**src/rtl/divider_share_arbiter_if.sv**
```systemverilog
// Request/response bundle between the requesting datapath blocks and the shared divider arbiter.
// The master modport is the requester/consumer side; the slave modport is the arbiter.
interface divider_share_arbiter_if #(
  parameter int NREQ = 4,
  parameter int ID_W = 2
);
  logic [NREQ-1:0]    req_valid;
  logic [NREQ-1:0]    req_ready;
  logic [16*NREQ-1:0] req_n;
  logic [8*NREQ-1:0]  req_d;
  logic               rsp_valid;
  logic               rsp_ready;
  logic [ID_W-1:0]    rsp_id;
  logic [7:0]         rsp_q;
  logic [7:0]         rsp_r;
  logic               rsp_dz;
  logic               rsp_ovf;

  modport master (
    output req_valid, req_n, req_d, rsp_ready,
    input  req_ready, rsp_valid, rsp_id, rsp_q, rsp_r, rsp_dz, rsp_ovf
  );

  modport slave (
    input  req_valid, req_n, req_d, rsp_ready,
    output req_ready, rsp_valid, rsp_id, rsp_q, rsp_r, rsp_dz, rsp_ovf
  );
endinterface

```
**src/rtl/divider_share_arbiter.sv**
```systemverilog
// Round-robin sequencer time-sharing one combinational 16/8 array divider among NREQ requesters.
// Define DIVARB_OPCNT_EN to add the 16-bit op_count output counting response handshakes.
module divider_share_arbiter #(
  parameter int NREQ       = 4,
  parameter int ID_W       = 2,
  parameter int SETTLE_CYC = 2
) (
  input  logic                   clk,
  input  logic                   rst_n,
  divider_share_arbiter_if.slave bus,
  output logic [15:0]            div_n,
  output logic [7:0]             div_d,
  input  logic [7:0]             div_q,
  input  logic [7:0]             div_r,
  output logic                   busy
`ifdef DIVARB_OPCNT_EN
  ,
  output logic [15:0]            op_count
`endif
);
  localparam int CNT_W = (SETTLE_CYC > 1) ? $clog2(SETTLE_CYC) : 1;

  typedef enum logic [1:0] {IDLE, SETTLE, RESP} state_t;

  state_t           state_q, state_d;
  logic [CNT_W-1:0] cnt_q, cnt_d;
  logic [ID_W-1:0]  last_grant_q, last_grant_d;
  logic [15:0]      op_n_q, op_n_d;
  logic [7:0]       op_d_q, op_d_d;
  logic [ID_W-1:0]  op_id_q, op_id_d;
  logic             op_ovf_q, op_ovf_d;
  logic             rsp_valid_q, rsp_valid_d;
  logic [ID_W-1:0]  rsp_id_q, rsp_id_d;
  logic [7:0]       rsp_q_q, rsp_q_d;
  logic [7:0]       rsp_r_q, rsp_r_d;
  logic             rsp_dz_q, rsp_dz_d;
  logic             rsp_ovf_q, rsp_ovf_d;

  logic             grant_found;
  logic [ID_W-1:0]  grant_idx;
  logic [15:0]      sel_n;
  logic [7:0]       sel_d;
  logic [NREQ-1:0]  ready_vec;
  logic             rsp_fire;

  // Search upward from the requester after the last grant, wrapping at NREQ.
  always_comb begin
    grant_found = 1'b0;
    grant_idx   = '0;
    for (int k = 1; k <= NREQ; k++) begin
      for (int i = 0; i < NREQ; i++) begin
        if (!grant_found && bus.req_valid[i] && (((int'(last_grant_q) + k) % NREQ) == i)) begin
          grant_found = 1'b1;
          grant_idx   = ID_W'(i);
        end
      end
    end
  end

  always_comb begin
    sel_n     = '0;
    sel_d     = '0;
    ready_vec = '0;
    for (int i = 0; i < NREQ; i++) begin
      if (grant_idx == ID_W'(i)) begin
        sel_n        = bus.req_n[16*i +: 16];
        sel_d        = bus.req_d[8*i +: 8];
        ready_vec[i] = rst_n && (state_q == IDLE) && grant_found;
      end
    end
  end

  assign rsp_fire = rsp_valid_q && bus.rsp_ready;

  always_comb begin
    state_d      = state_q;
    cnt_d        = cnt_q;
    last_grant_d = last_grant_q;
    op_n_d       = op_n_q;
    op_d_d       = op_d_q;
    op_id_d      = op_id_q;
    op_ovf_d     = op_ovf_q;
    rsp_valid_d  = rsp_valid_q;
    rsp_id_d     = rsp_id_q;
    rsp_q_d      = rsp_q_q;
    rsp_r_d      = rsp_r_q;
    rsp_dz_d     = rsp_dz_q;
    rsp_ovf_d    = rsp_ovf_q;
    case (state_q)
      IDLE: begin
        if (grant_found) begin
          last_grant_d = grant_idx;
          op_n_d       = sel_n;
          op_d_d       = sel_d;
          op_id_d      = grant_idx;
          op_ovf_d     = (sel_d != 8'd0) && (sel_n[15:8] >= sel_d);
          // A zero divisor is answered immediately without waiting on the array.
          if (sel_d == 8'd0) begin
            rsp_valid_d = 1'b1;
            rsp_id_d    = grant_idx;
            rsp_q_d     = 8'hFF;
            rsp_r_d     = sel_n[7:0];
            rsp_dz_d    = 1'b1;
            rsp_ovf_d   = 1'b0;
            state_d     = RESP;
          end else begin
            cnt_d   = CNT_W'(SETTLE_CYC - 1);
            state_d = SETTLE;
          end
        end
      end
      SETTLE: begin
        if (cnt_q == '0) begin
          rsp_valid_d = 1'b1;
          rsp_id_d    = op_id_q;
          rsp_q_d     = div_q;
          rsp_r_d     = div_r;
          rsp_dz_d    = 1'b0;
          rsp_ovf_d   = op_ovf_q;
          state_d     = RESP;
        end else begin
          cnt_d = cnt_q - 1'b1;
        end
      end
      RESP: begin
        if (rsp_fire) begin
          rsp_valid_d = 1'b0;
          state_d     = IDLE;
        end
      end
      default: state_d = IDLE;
    endcase
  end

  always_ff @(posedge clk) begin
    if (!rst_n) begin
      state_q      <= IDLE;
      cnt_q        <= '0;
      last_grant_q <= ID_W'(NREQ - 1);
      op_n_q       <= '0;
      op_d_q       <= '0;
      op_id_q      <= '0;
      op_ovf_q     <= 1'b0;
      rsp_valid_q  <= 1'b0;
      rsp_id_q     <= '0;
      rsp_q_q      <= '0;
      rsp_r_q      <= '0;
      rsp_dz_q     <= 1'b0;
      rsp_ovf_q    <= 1'b0;
    end else begin
      state_q      <= state_d;
      cnt_q        <= cnt_d;
      last_grant_q <= last_grant_d;
      op_n_q       <= op_n_d;
      op_d_q       <= op_d_d;
      op_id_q      <= op_id_d;
      op_ovf_q     <= op_ovf_d;
      rsp_valid_q  <= rsp_valid_d;
      rsp_id_q     <= rsp_id_d;
      rsp_q_q      <= rsp_q_d;
      rsp_r_q      <= rsp_r_d;
      rsp_dz_q     <= rsp_dz_d;
      rsp_ovf_q    <= rsp_ovf_d;
    end
  end

`ifdef DIVARB_OPCNT_EN
  logic [15:0] op_count_q, op_count_d;

  always_comb begin
    op_count_d = op_count_q;
    if (rsp_fire) op_count_d = op_count_q + 16'd1;
  end

  always_ff @(posedge clk) begin
    if (!rst_n) op_count_q <= '0;
    else        op_count_q <= op_count_d;
  end

  assign op_count = op_count_q;
`endif

  assign bus.req_ready = ready_vec;
  assign bus.rsp_valid = rsp_valid_q;
  assign bus.rsp_id    = rsp_id_q;
  assign bus.rsp_q     = rsp_q_q;
  assign bus.rsp_r     = rsp_r_q;
  assign bus.rsp_dz    = rsp_dz_q;
  assign bus.rsp_ovf   = rsp_ovf_q;
  assign div_n         = op_n_q;
  assign div_d         = op_d_q;
  assign busy          = (state_q != IDLE);
endmodule
```
**src/flat_wrapper.sv**
```systemverilog
// flat-port wrapper written by rule: the top's interface ports become plain ports
module divider_share_arbiter_flat 
#(
  parameter int NREQ       = 4,
  parameter int ID_W       = 2,
  parameter int SETTLE_CYC = 2
)
  (clk, rst_n, div_n, div_d, div_q, div_r, busy, bus_req_valid, bus_req_n, bus_req_d, bus_rsp_ready, bus_req_ready, bus_rsp_valid, bus_rsp_id, bus_rsp_q, bus_rsp_r, bus_rsp_dz, bus_rsp_ovf);
  divider_share_arbiter_if #(.NREQ(NREQ), .ID_W(ID_W)) bus_i ();
  input  logic clk;
  input  logic rst_n;
  output logic [15:0] div_n;
  output logic [7:0] div_d;
  input  logic [7:0] div_q;
  input  logic [7:0] div_r;
  output logic busy;
  input wire logic [$bits(bus_i.req_valid)-1:0] bus_req_valid;
  input wire logic [$bits(bus_i.req_n)-1:0] bus_req_n;
  input wire logic [$bits(bus_i.req_d)-1:0] bus_req_d;
  input wire logic [$bits(bus_i.rsp_ready)-1:0] bus_rsp_ready;
  output wire logic [$bits(bus_i.req_ready)-1:0] bus_req_ready;
  output wire logic [$bits(bus_i.rsp_valid)-1:0] bus_rsp_valid;
  output wire logic [$bits(bus_i.rsp_id)-1:0] bus_rsp_id;
  output wire logic [$bits(bus_i.rsp_q)-1:0] bus_rsp_q;
  output wire logic [$bits(bus_i.rsp_r)-1:0] bus_rsp_r;
  output wire logic [$bits(bus_i.rsp_dz)-1:0] bus_rsp_dz;
  output wire logic [$bits(bus_i.rsp_ovf)-1:0] bus_rsp_ovf;
  assign bus_i.req_valid = bus_req_valid;
  assign bus_i.req_n = bus_req_n;
  assign bus_i.req_d = bus_req_d;
  assign bus_i.rsp_ready = bus_rsp_ready;
  assign bus_req_ready = bus_i.req_ready;
  assign bus_rsp_valid = bus_i.rsp_valid;
  assign bus_rsp_id = bus_i.rsp_id;
  assign bus_rsp_q = bus_i.rsp_q;
  assign bus_rsp_r = bus_i.rsp_r;
  assign bus_rsp_dz = bus_i.rsp_dz;
  assign bus_rsp_ovf = bus_i.rsp_ovf;
  divider_share_arbiter #(.NREQ(NREQ), .ID_W(ID_W), .SETTLE_CYC(SETTLE_CYC)) u_core (.clk(clk), .rst_n(rst_n), .bus(bus_i), .div_n(div_n), .div_d(div_d), .div_q(div_q), .div_r(div_r), .busy(busy));
endmodule
```
**config.mk**
```make
export PLATFORM = asap7
export DESIGN_NAME = divider_share_arbiter_flat
export DESIGN_NICKNAME = d
export VERILOG_FILES = /design/src/rtl/divider_share_arbiter_if.sv /design/src/rtl/divider_share_arbiter.sv /design/src/flat_wrapper.sv
export SDC_FILE = /design/constraint.sdc
export NUM_CORES = 1
export LEC_CHECK = 0
export BUFFER_PORTS_ARGS = -buffer_cell BUFx2_ASAP7_75t_R
export CAP_MARGIN = 20
export CORE_ASPECT_RATIO = 0.75
export CORE_MARGIN = 1.5
export CORE_UTILIZATION = 56
export CORNER = BC
export DETAILED_ROUTE_END_ITERATION = 16
export PLACE_DENSITY_LB_ADDON = 0.12
export SYNTH_ARGS = -nofsm -noshare
export SYNTH_HDL_FRONTEND = slang
export SYNTH_SLANG_ARGS = --single-unit
```
**constraint.sdc**
```tcl
# times in ps, capacitances in fF
create_clock -name clk -period 499 [get_ports clk]
set_input_delay 74.85 -clock clk [delete_from_list [all_inputs] [get_ports clk]]
set_output_delay 74.85 -clock clk [all_outputs]
set_load 2 [all_outputs]
```
==> metrics.txt <==
outcome completed; vias in the first global route 4921; Fmax 2550 MHz; CP Launch Type flip-flop; Synth cell types 42; final critical-path share of the clock period 78.5%; first-pass GRT wire length 2460 um; Synth top area share 26.6%; Clock Path Buffers 2; MaxCap Viol Count 0; Setup crit end kind output pin; fin area 70.3 um^2; DR DRC count 0; H-tree levels 2; Tmin final 392 ps; CP arrival 317 ps; total track usage 10.9%; top_reg_cell synth DFFHQNx1; WP data required 424 ps; CTS tree built; setup TNS 0 ps; CP Class reg -> out; Hold Path End u_core.div_n[8]$_SDFFE_PN0P_; hold path depth 1; Seq. cell area 15.5 um^2; Placed Area 68.6 um^2; area leader, netlist DFFHQNx1; Die Wd 14.8 um; worst-margin pin slew 140 ps; final setup fails 0; share of layout cells above drive strength 1 48.6%; initial drt markers 122; Slew HR 56.2%; antenna viol nets, final 0; Starting Density 57.4%; asr flop ratio synth 0%; slowest cell delay on critical path 70 ps; port bufs 168; die span in y 11.8 um; M4 GRT Util 4.48%; post-detail-place hpwl 1270 um; routability cong. 0.560; Avg WL per Cell 2.33 um; grt peak-use layer M2; # IOs 169; fill count 534; hold slack 43.6 ps; Post-Syn Nets 607; CP Cell Sequence INVx2 > NAND3x2 > BUFx3 > NAND2x1 > AND4x1 > BUFx2; pin count of the biggest net entering global routing 54; Crit Reg-Reg Endpoint u_core.bus.rsp_ovf$_SDFFE_PN0P_; DR pass1 iterations 4; post-synthesis sequential area ratio 26.6%; CTS resizes 0; Area Overhead vs Synth 21.1%; final hold violations 0; Reg2Reg Setup Slack 122 ps; NumNets Final 742; CTS sink count 53; GR Util M2 25.7%; RSZ-0062 raised after global routing no; peak supply drop 3.45 mV; Worst-path clk slew 25 ps; worst hold start u_core.div_n[8]$_SDFFE_PN0P_; Pleak 41.7 nW; clock root cell BUFx4; DR vias/cell 7.82; syn_area_per_cell 0.119 um^2; ANT cells 0; Core ar. 101 um^2; HP Class reg -> reg; Skew-Pair Late Insertion Delay 46 ps; M3 Use GR 19.7%; Mapped Area 58.1 um^2; Multi-input gate area 36.3 um^2; #FFs+latches synth 53; Remaining Overflow, GRT 0; most frequent cells after synthesis AO21x1, INVx1, DFFHQNx1; Synth area leaders DFFHQNx1, AO21x1, OA211x2, AND3x1, OA21x2; Post-CTS Setup Inserts 0; Slowest-stage cell, CP DFFHQNx1; row cnt 32; TritonCTS Buffers 5; R2R Path Start u_core.last_grant_q[1]$_SDFFE_PN1P_; Clock Skew 3.67 ps; Final Max Tran Viols 0; die area 174 um^2; pwr/cell area 12400 nW/um^2; # hold bufs at CTS 0; vias 5380; final wirelength 1600 um; Max Fanout on Critical Path 31; Ys Warns 1; count leader, synth AO21x1; Mapped Cells 488; R2R cell count 9
## worst max-delay path, delay by kind of cell, from the launching register on
| family | cells | cell delay [ps] |
|---|---|---|
| flops | 1 | 70 |
| simple gates | 3 | 109 |
| buf+inv | 3 | 73 |
## power by group
part | internal [W] | total (W) | switching [W]
Combinational | 0.000236 | 0.000479 | 0.000244
Sequential | 0.000230 | 0.000252 | 0.0000225
Clock | 0.0000801 | 0.000142 | 0.0000620
## metrics by stage
stage,instances,power (W),util [%],setup slack (ps)
floorplan,488,0.000663,-,188
global placement,680,0.000732,67.8,108
detailed placement,680,0.000736,67.8,100
CTS,688,0.000872,69.5,114
global route,688,0.000899,69.5,94.9
finish,688,0.000874,69.5,107
## worst max path at each step
stage	slack (ps)	cells after the start	from	endpoint
CTS	114	6	u_core.last_grant_q[0]$_SDFFE_PN1P_	bus_req_ready[3]
global route	95	6	u_core.last_grant_q[1]$_SDFFE_PN1P_	bus_req_ready[0]
floorplan	188	12	bus_req_valid[1]	u_core.bus.rsp_dz$_SDFFE_PN0P_
global placement	108	10	bus_req_valid[3]	u_core.bus.rsp_ovf$_SDFFE_PN0P_
finish	107	6	u_core.last_grant_q[1]$_SDFFE_PN1P_	bus_req_ready[0]
detailed placement	100	10	bus_req_valid[3]	u_core.bus.rsp_ovf$_SDFFE_PN0P_
## cell usage in the layout (no fill, tap or decap), drive strengths merged, types with 10 or more instances in the layout
cell	netlist	routed
OR3	10	10
AO21	62	62
AND2	17	17
OA211	42	42
DFFHQN	53	53
NOR2	10	10
AND4	16	16
AOI211	11	11
AND3	44	44
OA21	32	32
BUF	43	178
INV	56	56
OR2	15	15
AO221	13	13
NAND2	19	19
## cell families (layout without fill, tap and decap cells)
logic type,Yosys count,count (layout),synth area share [%]
compound gates,194,194,39.0
simple gates,140,140,23.0
flops,53,53,26.6
xor+xnor,1,1,0.276
fa+ha+maj,1,1,0.226
buf+inv,99,235,10.9
## cell type report
| cell class | instances | area share (%) |
|---|---|---|
| clock inverters | 1 | 0.498 |
| well taps | 64 | 2.65 |
| inverters | 56 | 3.50 |
| multi-input cells | 336 | 51.6 |
| flip-flops and latches | 53 | 22.0 |
| clock buffers | 7 | 1.97 |
| repair buffers | 171 | 17.8 |
## state kept, by name (all words and copies together), names as in the netlist
name,cells
u_core.bus.rsp_q,8
u_core.bus.rsp_valid,1
u_core.bus.rsp_id,2
u_core.div_d,8
u_core.bus.rsp_r,8
u_core.bus.rsp_dz,1
u_core.last_grant_q,2
u_core.op_ovf_q,1
u_core.cnt_q,1
u_core.op_id_q,2
u_core.state_q,2
u_core.bus.rsp_ovf,1
u_core.div_n,16
## routing by layer
metal	vias up	wire [um]
M3	502	688
M4	98	244
M7	-	0
M6	0	0
M1	2044	-
M5	0	94
M2	2736	573
Note: power is estimated with default switching activity, not from simulation.
